**src/rtl/pipeline_control_arbiter_pkg.sv**
```systemverilog
// Shared types for the pipeline control request interface: the control word
// that every requester drives, the arbiter FSM encoding and small field helpers.
package pipeline_control_arbiter_pkg;

  localparam int unsigned NUM_BARRIERS           = 4;
  localparam int unsigned NUM_REQUESTERS_DEFAULT = 4;

  // Barrier order used by the helper vectors: bit 0 = IF/ID, 1 = ID/EX,
  // 2 = EX/MEM, 3 = MEM/WB.
  typedef struct packed {
    logic active;
    logic exclusive;
    logic stage_IF_stall;
    logic stage_ID_stall;
    logic stage_EX_stall;
    logic stage_MEM_stall;
    logic stage_WB_stall;
    logic barrier_IF_ID_stall;
    logic barrier_ID_EX_stall;
    logic barrier_EX_MEM_stall;
    logic barrier_MEM_WB_stall;
    logic barrier_IF_ID_reset;
    logic barrier_ID_EX_reset;
    logic barrier_EX_MEM_reset;
    logic barrier_MEM_WB_reset;
  } lc3b_pipeline_control_word;

  localparam lc3b_pipeline_control_word PIPELINE_CONTROL_IDLE = '0;

  typedef logic [$clog2(NUM_REQUESTERS_DEFAULT)-1:0] lc3b_requester_id;

  typedef enum logic {
    ARB_IDLE,
    ARB_LOCKED
  } arb_state_e;

  // Field-wise merge of two control words.
  function automatic lc3b_pipeline_control_word control_word_or(
    input lc3b_pipeline_control_word a,
    input lc3b_pipeline_control_word b
  );
    return a | b;
  endfunction

  function automatic logic [NUM_BARRIERS-1:0] barrier_stall_bits(
    input lc3b_pipeline_control_word w
  );
    return {w.barrier_MEM_WB_stall, w.barrier_EX_MEM_stall,
            w.barrier_ID_EX_stall, w.barrier_IF_ID_stall};
  endfunction

  function automatic logic [NUM_BARRIERS-1:0] barrier_reset_bits(
    input lc3b_pipeline_control_word w
  );
    return {w.barrier_MEM_WB_reset, w.barrier_EX_MEM_reset,
            w.barrier_ID_EX_reset, w.barrier_IF_ID_reset};
  endfunction

  function automatic lc3b_pipeline_control_word with_barrier_resets(
    input lc3b_pipeline_control_word w,
    input logic [NUM_BARRIERS-1:0]   resets
  );
    lc3b_pipeline_control_word r;
    r                      = w;
    r.barrier_IF_ID_reset  = resets[0];
    r.barrier_ID_EX_reset  = resets[1];
    r.barrier_EX_MEM_reset = resets[2];
    r.barrier_MEM_WB_reset = resets[3];
    return r;
  endfunction

endpackage

```
**src/rtl/pipeline_control_arbiter_merge.sv**
```systemverilog
// Combinational OR-reduction of the granted requests into one control word.
module pipeline_control_merge
  import pipeline_control_arbiter_pkg::*;
#(
  parameter int unsigned NUM_REQUESTERS = 4
) (
  input  lc3b_pipeline_control_word [NUM_REQUESTERS-1:0] request_in,
  input  logic [NUM_REQUESTERS-1:0]                      grant,
  output lc3b_pipeline_control_word                      merged
);

  // Accumulate every granted request field by field.
  always_comb begin
    merged = PIPELINE_CONTROL_IDLE;
    for (int unsigned i = 0; i < NUM_REQUESTERS; i++) begin
      if (grant[i]) begin
        merged = control_word_or(merged, request_in[i]);
      end
    end
  end

endmodule

```
**src/rtl/pipeline_control_arbiter.sv**
```systemverilog
// Responder side of the pipeline control request interface: arbitrates
// exclusive ownership, merges granted requests, holds flushes aimed at
// stalled barriers, and keeps two saturating debug counters.
module pipeline_control_arbiter
  import pipeline_control_arbiter_pkg::*;
#(
  parameter int unsigned NUM_REQUESTERS = 4,
  parameter int unsigned CNT_WIDTH      = 32
) (
  input  logic                                          clk,
  input  logic                                          reset,
  input  lc3b_pipeline_control_word [NUM_REQUESTERS-1:0] request_in,
  output lc3b_pipeline_control_word                     pipeline_control_out,
  output logic [NUM_REQUESTERS-1:0]                     grant,
  output logic                                          lock_valid,
  output logic [$clog2(NUM_REQUESTERS)-1:0]             lock_owner,
  output logic [CNT_WIDTH-1:0]                          debug_stall_cycles,
  output logic [CNT_WIDTH-1:0]                          debug_flush_count
);

  localparam int unsigned ID_W = $clog2(NUM_REQUESTERS);

  arb_state_e                state_q, state_d;
  logic [ID_W-1:0]           owner_q, owner_d;
  logic                      owner_hold;
  logic                      excl_found;
  logic [ID_W-1:0]           excl_idx;
  logic                      lock_grant;
  lc3b_pipeline_control_word merged;
  lc3b_pipeline_control_word out_word;
  logic [NUM_BARRIERS-1:0]   merged_reset;
  logic [NUM_BARRIERS-1:0]   merged_stall;
  logic [NUM_BARRIERS-1:0]   pending_q;

  // State register: lock state and owner index.
  always_ff @(posedge clk) begin
    if (reset) begin
      state_q <= ARB_IDLE;
      owner_q <= '0;
    end else begin
      state_q <= state_d;
      owner_q <= owner_d;
    end
  end

  // Current owner keeps the lock only while still active and exclusive.
  always_comb begin
    owner_hold = 1'b0;
    if (state_q == ARB_LOCKED) begin
      for (int unsigned i = 0; i < NUM_REQUESTERS; i++) begin
        if (ID_W'(i) == owner_q) begin
          owner_hold = request_in[i].active & request_in[i].exclusive;
        end
      end
    end
  end

  // Lowest-index active exclusive request, used whenever no lock is held.
  always_comb begin
    excl_found = 1'b0;
    excl_idx   = '0;
    for (int unsigned i = 0; i < NUM_REQUESTERS; i++) begin
      if (!excl_found && request_in[i].active && request_in[i].exclusive) begin
        excl_found = 1'b1;
        excl_idx   = ID_W'(i);
      end
    end
  end

  // Next-state: a dropped lock falls through to IDLE rules in the same cycle,
  // so a new exclusive winner can take over on the very same edge.
  always_comb begin
    state_d = ARB_IDLE;
    owner_d = owner_q;
    if (owner_hold) begin
      state_d = ARB_LOCKED;
    end else if (excl_found) begin
      state_d = ARB_LOCKED;
      owner_d = excl_idx;
    end
  end

  // Output decode: grant vector and whether a lock is granted this cycle.
  always_comb begin
    grant      = '0;
    lock_grant = 1'b0;
    if (!reset) begin
      if (owner_hold) begin
        lock_grant = 1'b1;
        for (int unsigned i = 0; i < NUM_REQUESTERS; i++) begin
          grant[i] = (ID_W'(i) == owner_q);
        end
      end else if (excl_found) begin
        lock_grant = 1'b1;
        for (int unsigned i = 0; i < NUM_REQUESTERS; i++) begin
          grant[i] = (ID_W'(i) == excl_idx);
        end
      end else begin
        for (int unsigned i = 0; i < NUM_REQUESTERS; i++) begin
          grant[i] = request_in[i].active;
        end
      end
    end
  end

  assign lock_valid = (state_q == ARB_LOCKED);
  assign lock_owner = owner_q;

  pipeline_control_merge #(
    .NUM_REQUESTERS(NUM_REQUESTERS)
  ) u_merge (
    .request_in(request_in),
    .grant     (grant),
    .merged    (merged)
  );

  assign merged_reset = barrier_reset_bits(merged);
  assign merged_stall = barrier_stall_bits(merged);

  // Final word: exclusive reflects the lock grant, held flushes are replayed
  // on unstalled barriers, and everything is zero in the reset cycle.
  always_comb begin
    out_word           = merged;
    out_word.exclusive = lock_grant;
    out_word           = with_barrier_resets(out_word,
                           merged_reset | (pending_q & ~merged_stall));
    if (reset) begin
      out_word = PIPELINE_CONTROL_IDLE;
    end
  end

  assign pipeline_control_out = out_word;

  // Pending flush: set by reset-while-stalled, held while stalled, dropped
  // after the first unstalled cycle (in which it was forced onto the output).
  always_ff @(posedge clk) begin
    if (reset) begin
      pending_q <= '0;
    end else begin
      pending_q <= (merged_reset & merged_stall) | (pending_q & merged_stall);
    end
  end

  // Saturating debug counters driven from the final output word.
  always_ff @(posedge clk) begin
    if (reset) begin
      debug_stall_cycles <= '0;
      debug_flush_count  <= '0;
    end else begin
      if (out_word.stage_IF_stall && (debug_stall_cycles != '1)) begin
        debug_stall_cycles <= debug_stall_cycles + 1'b1;
      end
      if (out_word.barrier_IF_ID_reset && (debug_flush_count != '1)) begin
        debug_flush_count <= debug_flush_count + 1'b1;
      end
    end
  end

endmodule

```
**config.mk**
```make
export PLATFORM = asap7
export DESIGN_NAME = pipeline_control_arbiter
export DESIGN_NICKNAME = d
export VERILOG_FILES = /design/src/rtl/pipeline_control_arbiter_pkg.sv /design/src/rtl/pipeline_control_arbiter_merge.sv /design/src/rtl/pipeline_control_arbiter.sv
export SDC_FILE = /design/constraint.sdc
export NUM_CORES = 1
export LEC_CHECK = 0
export ABC_AREA = 1
export BUFFER_PORTS_ARGS = -buffer_cell BUFx2_ASAP7_75t_R
export CORE_MARGIN = 1
export CORE_UTILIZATION = 38
export CORNER = WC
export CTS_BUF_LIST = BUFx2_ASAP7_75t_R
export DETAILED_ROUTE_END_ITERATION = 6
export GPL_TIMING_DRIVEN = 0
export SYNTH_ARGS = -nofsm -noshare
export SYNTH_HDL_FRONTEND = slang
export SYNTH_HIERARCHICAL = 1
export SYNTH_MINIMUM_KEEP_SIZE = 0
export SYNTH_SLANG_ARGS = --single-unit
```
**constraint.sdc**
```tcl
# times in ps, capacitances in fF
create_clock -name clk -period 1235 [get_ports clk]
set_clock_uncertainty 20 [all_clocks]
set_input_delay 247 -clock clk [delete_from_list [all_inputs] [get_ports clk]]
set_output_delay 247 -clock clk [all_outputs]
set_load 1 [all_outputs]
```
## Word level (Yosys, flattened, before mapping)

Index checks and enable logic that the tools add are counted.

| word-level totals | value |
|---|---|
| register bits after elaboration | 71 |
| input bits | 62 |
| output and inout port bits | 86 |
| word-level logic and storage cells | 66 |

| cells by class | value |
|---|---|
| $add $sub $neg | 2 |
| eq/ne operators | 8 |
| mux-type cells | 22 |
| bitwise gates (word level) | 14 |
| reduce and logical (&&, ||, !) cells | 15 |

Operators by type and width:

| kind | count |
|---|---|
| two-way mux 15 bit | 5 |
| adder 32 x 1 -> 32 bit (second input constant) | 2 |
| != test 32 bit (second input constant) | 2 |
| OR 15 bit | 3 |
| bitwise AND 4 bit | 3 |
| two-way mux 1 bit | 12 |
| two-way mux 4 bit | 3 |
| logical AND 1 bit | 9 |
| == test 2 bit (first input constant) | 4 |
| OR 4 bit | 2 |
| bitwise AND 1 bit | 4 |
| == test 1 x 2 -> 1 bit (first input constant) | 2 |
| logical NOT 2 bit | 2 |
| two-way mux 2 bit | 2 |
| NOT 4 bit | 1 |
| logical NOT 1 bit | 3 |
| AND reduction 2 bit | 1 |
| NOT 1 bit | 1 |

## Depth between registers and ports, before layout

Gate-level depths: netlist (run 1).

| logic depth | value |
|---|---|
| depth after elaboration | 30 |
| depth in mapped cells | 19 |
| gate-level depth less buffers | 16 |

## By module

The synthesis (run 1) kept the hierarchy.

Modules (own cells, without submodules):

| module | instances | cells each | area each (µm²) | seq. area each (µm²) |
|---|---|---|---|---|
| pipeline_control_arbiter | 1 | 679 | 75.145 | 20.704 |
| pipeline_control_merge | 1 | 53 | 8.077 | 0.000 |

## Worst setup path before layout (run 1)

OpenSTA, ideal clock, no wires.

| timing | value |
|---|---|
| path kind | input to output |
| from | in request_in[44] (netlist name) |
| to | out pipeline_control_out[3] (netlist name) |
| arrival time | 693.9 ps |
| data required time | 968.0 ps |
| setup slack | 274.1 ps |
| stages on the path | 14 |
| path buffers | 2 |
| path through | NAND2x1 -> OA22x2 -> AOI21x1 -> INVx1 -> AND2x2 -> OA21x2 -> BUFx12f -> BUFx12f -> AOI22x1 -> NAND2x2 -> INVx1 -> AO21x1 -> NAND2x1 -> INVx1 |

RTL lines:

| what | line | RTL |
|---|---|---|
| from (decl) | pipeline_control_arbiter.sv:12 | `input lc3b_pipeline_control_word [NUM_REQUESTERS-1:0] request_in,` |
| to (decl) | pipeline_control_arbiter.sv:13 | `output lc3b_pipeline_control_word pipeline_control_out,` |

==> results.cfg, run 1 <==
[status]
outcome = complete, no violations

[global_route]
grt.overflow.total = 0
grt_pass1_vias = 6250
grt_use_total_pct = 8.43
grt_pass1_wl_um = 3030
grt_max_degree = 13

[route]
wl_per_cell_um = 1.94
vias = 6256
drt-total-wl_um = 1940
drt-vias-per-instance = 6.26
ant_nets = 0
first_iter_violations = 59
drc_errors = 0
drt-pass1-iter-count = 3

[power_and_ir_drop]
p_per_area_nw_per_um2 = 1120
ir_drop_mv = 0.443
power.leakage_nw = 1210

[floorplan]
die_y_um = 16.8
coreArea_um2 = 214
initial_utilization_pct = 38.7
io_pins = 148
die_w_um = 16.8
die_area_um2 = 281
rows = 54

[placement]
port_buffers = 147
dp_hpwl_um = 1600
place.gp.congestion = 0.588
post-place-cells = 984
placed_cell_area_um2 = 96.7

[timing]
rsz0062_at_grt = false
setup_viol = 0
tns_ps = 0
slew_headroom_pct = 52.2
worst_pin_slew_ps = 153
fmax_mhz = 935
slew_violations = 0
fin_hold_ws_ps = 65.5
hold_viol = 0
layout_min_cycle_time_ps = 1069
timing.final.crit_share_pct = 86.6

[setup_path]
cp_max_fo = 9
critPathRequiredTime_ps = 968
critical_path_class = in -> out
cp-start-kind = input pin
cp_slowest_stage_delay_ps = 64
ff2ff_path_depth = 18
path_cells = BUFx2 > NAND2x1 > OA22x2 > AOI21x1 > INVx1 > AND2x2 > OA21x2 > BUFx12f > BUFx12f > AOI22x1 > NAND2x2 > INVx1 > AO21x1 > NAND2x1 > INVx1 > BUFx2
cp.arrival_ps = 802
critPathMostFrequentCell = INVx1
slowest_stage = INVx1
endpoint_kind = primary output

[clocking]
tritoncts = done
post_cts_resized = 0
cts_hold_buf = 0
insertion_delay_ps = 102
cts_setup_buffers = 0
cts_root_buf = BUFx2
clock_path_buffers = 2
clkSinkCount = 71
cts_buffers = 9
htree_levels = 3
cts.clk_slew.worst_paths_ps = 65

[final_layout]
fin_util_pct = 45.7
design_area_um2 = 97.9
layout.nets = 949
drive_above_1_share_pct = 31.7
diodes = 0
syn2layout_area_growth_pct = 18.2
nFillCells = 1187
fin_cells = 1000

[hold_path]
hp-class = reg -> reg
holdPathStages = 1

[yosys]
synth_area_um2 = 82.8
synth.net_count = 791
synth_cells = 729
syn_avg_cell_area_um2 = 0.114
yosys_warnings = 33

[flow_run]
maxCapViolCount = 0
==> flip-flops by register name, indices dropped and copies added, names as in the netlist <==
register and count:
lock_valid 1, debug_stall_cycles 32, lock_owner 2, debug_flush_count 32
pending_q 4
==> cell type report <==
class,instances,area [µm²],area share [%]
Buffer,29,3.63,3.71
Timing Repair Buffer,147,10.7,10.9
Clock buffer,11,0.802,0.819
Clock inverter,5,0.423,0.432
Inverter,95,4.21,4.31
Tap cell,108,3.15,3.22
Multi-Input combinational cell,534,54.2,55.4
Sequential cell,71,20.7,21.2
==> power by group <==
part           internal [mW]  total [mW]  switching, mW
clock                0.00864      0.0292         0.0205
sequential            0.0539      0.0546       0.000536
combinational         0.0112      0.0262         0.0140
==> worst max-delay path: cells and delay by family <==
family | cells | cell delay (ps)
AO/OA/AOI/OAI | 5 | 204
buffers and inverters | 7 | 235
AND/OR/NAND/NOR | 4 | 112
==> final timing paths <==
kind / start / endpoint / slack (ps)
max reg2reg: lock_owner[1] / debug_flush_count[27] / 397
max: request_in[44] / pipeline_control_out[3] / 166
min: debug_stall_cycles[2] / debug_stall_cycles[2] / 66
min reg2reg: debug_stall_cycles[2] / debug_stall_cycles[2] / 66
==> per-stage QoR <==
step	setup slack (ps)	power, mW
2_1_floorplan	275	0.0757
6_report	166	0.110
5_1_grt	143	0.114
3_3_place_gp	166	0.0835
4_1_cts	165	0.111
3_5_place_dp	168	0.0835
==> cell usage in the layout, fill, tap and decap left out, types with 4 or more instances in the layout <==
cell type	instances
AND2x2	34
AND3x1	16
AO21x1	26
AOI21x1	57
AOI22x1	28
BUFx12f	5
BUFx2	171
BUFx3	4
BUFx6f	7
DFFHQNx1	71
INVx1	93
NAND2x1	122
NAND2x2	14
NAND3x1	7
NOR2x1	141
NOR2x2	4
NOR3x1	11
OA211x2	4
OA21x2	26
OAI21x1	35
XOR2x2	4
==> metal layers <==
metal  GRT usage (%)  vias to the layer above  wire [µm]
M3              17.2                      261        920
M6                 0                        0          0
M2              18.3                     3242        784
M5              2.97                        0        114
M7                 0                        -          0
M1                 -                     2628          -
M4              2.59                      125        123
No activity file was read; power rests on OpenSTA's default activity.
==> run 2, diff against run 1 <==
CELL_PAD_IN_SITES_DETAIL_PLACEMENT = 0   (was unset)
CELL_PAD_IN_SITES_GLOBAL_PLACEMENT = 1   (was unset)
CORE_UTILIZATION = 46   (was 38)
PLACE_DENSITY_LB_ADDON = 0.1   (was unset)
TNS_END_PERCENT = 100   (was unset)
==> results.cfg, run 2 (synthesis results as in run 1) <==
[status]
outcome = complete, no violations

[clocking]
cts_setup_buffers = 0
post_cts_resized = 0
cts.clk_slew.worst_paths_ps = 61
clock_path_buffers = 2
cts_hold_buf = 0
insertion_delay_ps = 106
cts_root_buf = BUFx2
htree_levels = 3
clkSinkCount = 71
tritoncts = done
cts_buffers = 9

[power_and_ir_drop]
p_comb_share_pct = 23.8
clockPowerShare_pct = 27.0
p_per_area_nw_per_um2 = 1140
ir_drop_mv = 0.494
p_sw_uw = 36.6
power.leakage_nw = 1210
swShare_pct = 32.9
seq_power_share_pct = 49.2
internal-power_uw = 73.3

[route]
drc_errors = 0
drt-vias-per-instance = 6.47
first_iter_violations = 68
vias = 6404
wl_per_cell_um = 2.00
drt-total-wl_um = 1980
drt-pass1-iter-count = 4
ant_nets = 0

[timing]
timing.final.crit_share_pct = 86.4
tns_ps = 0
fmax_mhz = 937
hold_viol = 0
fin_hold_ws_ps = 65.9
worst_pin_slew_ps = 152
slew_violations = 0
setup_viol = 0
rsz0062_at_grt = false
layout_min_cycle_time_ps = 1067
slew_headroom_pct = 52.5

[final_layout]
diodes = 0
final_cell_mix = 169 x BUFx2, 141 x NOR2x1, 122 x NAND2x1
fin_cells = 990
reg_top3 = debug_flush_count: 32 flops, debug_stall_cycles: 32 flops, pending_q: 4 flops
drive_above_1_share_pct = 31.7
syn2layout_area_growth_pct = 17.9
layout.nets = 949
final_common_cell = BUFx2

[floorplan]
rows = 49
io_pins = 148
initial_utilization_pct = 46.9
coreArea_um2 = 176
die_area_um2 = 238
die_y_um = 15.4
die_w_um = 15.4

[hold_path]
hp-class = reg -> reg

[setup_path]
cp.arrival_ps = 800
cp-start-kind = input pin
critPathRequiredTime_ps = 968
endpoint_kind = primary output
cp_max_fo = 9
critical_path_class = in -> out
r2r_slack_ps = 400

[global_route]
grt_pass1_vias = 6343
grt_pass1_wl_um = 3130
grt.overflow.total = 0
grt_use_total_pct = 10.2
grt_max_degree = 14

[placement]
post-place-cells = 974
port_buffers = 147
place.gp.congestion = 0.606
dp_hpwl_um = 1650

[flow_run]
maxCapViolCount = 0
run 2: cell type report:
type                    instances  area, µm²
fillers                      1090       78.9
multi-input cells             534       54.2
flip-flops and latches         71       20.7
repair buffers                147       10.7
inverters                      95       4.21
plain buffers                  29       3.63
well taps                      98       2.86
clock buffers                   9      0.656
clock inverters                 7      0.583
run 2: critical path: stages:
cell     delay (ps)
BUFx2            28
NAND2x1          24
OA22x2           44
AOI21x1          49
INVx1            61
AND2x2           49
OA21x2           44
BUFx12f          32
BUFx12f          30
AOI22x1          30
NAND2x2          17
INVx1            20
AO21x1           33
NAND2x1          24
INVx1            27
BUFx2            33
run 2: layer usage:
metal / GRT usage (%) / wire (µm) / part of all wire (%)
M2: 20.6 / 726 / 37
M3: 21.5 / 996 / 50
M4: 3.02 / 121 / 6.1
M5: 4.30 / 136 / 6.9
M6: 0 / 0 / 0
M7: 0 / 0 / 0
run 2: path summary, 6_finish.rpt:
check,startpoint,to,cells past startpoint
setup reg to reg,lock_owner[1],debug_flush_count[23],18
setup / recovery,request_in[44],pipeline_control_out[3],16
hold reg to reg,debug_stall_cycles[2],debug_stall_cycles[2],1
hold / removal,debug_stall_cycles[2],debug_stall_cycles[2],1
run 2: stage by stage:
| step | setup slack (ps) | area, µm² | utilization (%) | power, mW |
|---|---|---|---|---|
| 3_5_place_dp | 169 | 96.4 | 54.6 | 0.0835 |
| 2_1_floorplan | 275 | 82.8 | - | 0.0757 |
| 6_report | 168 | 97.6 | 55.3 | 0.111 |
| 3_3_place_gp | 172 | 96.4 | 54.6 | 0.0833 |
| 5_1_grt | 137 | 97.6 | 55.3 | 0.115 |
| 4_1_cts | 167 | 97.6 | 55.3 | 0.112 |
run 2: power groups by stage:
stage | logic, mW | clock network (mW) | registers, mW
after floorplan | 0.0189 | 0 | 0.0569
after global placement | 0.0263 | 0 | 0.0570
after detailed placement | 0.0265 | 0 | 0.0570
after CTS | 0.0266 | 0.0307 | 0.0547
after global routing | 0.0277 | 0.0325 | 0.0548
final | 0.0264 | 0.0300 | 0.0547
==> run 3, diff against run 2 <==
CORE_MARGIN = 2   (was 1)
==> results.cfg, run 3 (synthesis results as in run 1) <==
[status]
outcome = complete, no violations

[final_layout]
seqCellArea_um2 = 20.7
reg_top3 = debug_flush_count: 32 flops, debug_stall_cycles: 32 flops, pending_q: 4 flops
final_common_cell = BUFx2
drive_above_1_share_pct = 31.7
syn2layout_area_growth_pct = 17.9
nFillCells = 1041
diodes = 0
multi_input_area_um2 = 54.2
layout.nets = 949
final_cell_mix = 169 x BUFx2, 141 x NOR2x1, 122 x NAND2x1

[global_route]
top_usage_layer = M3
grt_use_m3_pct = 18.1
grt.overflow.total = 0
grt_use_total_pct = 8.49
grt_pass1_vias = 6422
grt_max_degree = 14
grtUsagem2_pct = 16.4
grt_use_m4_pct = 2.98
grt_pass1_wl_um = 3270

[clocking]
clock_path_buffers = 2
cts_hold_buf = 0
clkSinkCount = 71
tritoncts = done
post_cts_resized = 0
cts_setup_buffers = 0
htree_levels = 3
cts.clk_slew.worst_paths_ps = 60
cts_buffers = 9
cts_root_buf = BUFx2
insertion_delay_ps = 106

[floorplan]
die_w_um = 17.4
die_area_um2 = 303
coreArea_um2 = 176
io_pins = 148
initial_utilization_pct = 46.9
rows = 49
die_y_um = 17.4

[placement]
place.gp.congestion = 0.602
port_buffers = 147
dp_hpwl_um = 1780

[route]
drc_errors = 0
vias = 6366
drt-total-wl_um = 2110
wl_per_cell_um = 2.13
first_iter_violations = 121
drt-vias-per-instance = 6.43
ant_nets = 0
drt-pass1-iter-count = 4

[timing]
slew_violations = 0
layout_min_cycle_time_ps = 1067
slew_headroom_pct = 52.0
timing.final.crit_share_pct = 86.4
hold_viol = 0
setup_viol = 0
rsz0062_at_grt = false
worst_pin_slew_ps = 154
fmax_mhz = 938
fin_hold_ws_ps = 66.1
tns_ps = 0

[power_and_ir_drop]
power.leakage_nw = 1210
ir_drop_mv = 0.416
power_uw = 111
p_per_area_nw_per_um2 = 1130

[setup_path]
cp-startpoint = request_in[44]
critPathRequiredTime_ps = 968
timing.rr.start = lock_owner[1]
cp.arrival_ps = 800
cp-start-kind = input pin
endpoint_kind = primary output
critical_path_class = in -> out
cp_max_fo = 9

[hold_path]
min_from = debug_stall_cycles[31]
hp-class = reg -> reg

[flow_run]
maxCapViolCount = 0
[run 3: cell types whose count changed in the layout (fill, tap and decap cells not counted)]
cell   delta
INVx3     +1
INVx2     -1
INVx5     -1
INVx4     +1
[run 3: area by class of cell]
class,count,share of cell area (%)
timing repair buffer,147,11.0
clock inverter,7,0.598
clock buffer,9,0.672
multi-input combinational,534,55.6
inverter,95,4.32
sequential,71,21.2
tap,98,2.93
buffer,29,3.72
[run 3: critical path: stages]
cell and delay [ps]:
BUFx2 29, NAND2x1 24, OA22x2 44, AOI21x1 50, INVx1 61, AND2x2 50, OA21x2 44, BUFx12f 32
BUFx12f 30, AOI22x1 29, NAND2x2 17, INVx1 20, AO21x1 33, NAND2x1 22, INVx1 27, BUFx2 34
[run 3: routing by layer]
metal / part of all wire [%] / wire, µm
M7: 0 / 0
M6: 0 / 0
M2: 35 / 735
M3: 50 / 1060
M4: 7.4 / 155
M5: 7.6 / 160
[run 3: path summary, 6_finish.rpt]
kind	end	slack, ps	cells after the start
min reg2reg	debug_stall_cycles[31]	66	1
max	pipeline_control_out[3]	168	16
min	debug_stall_cycles[31]	66	1
max reg2reg	debug_flush_count[25]	398	18
[run 3: where the power goes]
part / switching [mW] / internal [mW] / total, mW
combinational: 0.0142 / 0.0112 / 0.0264
sequential: 0.000555 / 0.0539 / 0.0547
clock: 0.0215 / 0.00812 / 0.0297
total: 0.0363 / 0.0733 / 0.111
[run 3: per-stage QoR]
step / setup slack, ps / instances / area [µm²] / utilization [%]
2_1_floorplan: 275 / 729 / 82.8 / -
3_3_place_gp: 171 / 974 / 96.4 / 54.6
3_5_place_dp: 168 / 974 / 96.4 / 54.6
4_1_cts: 166 / 990 / 97.6 / 55.3
5_1_grt: 142 / 990 / 97.6 / 55.3
6_report: 168 / 990 / 97.6 / 55.3
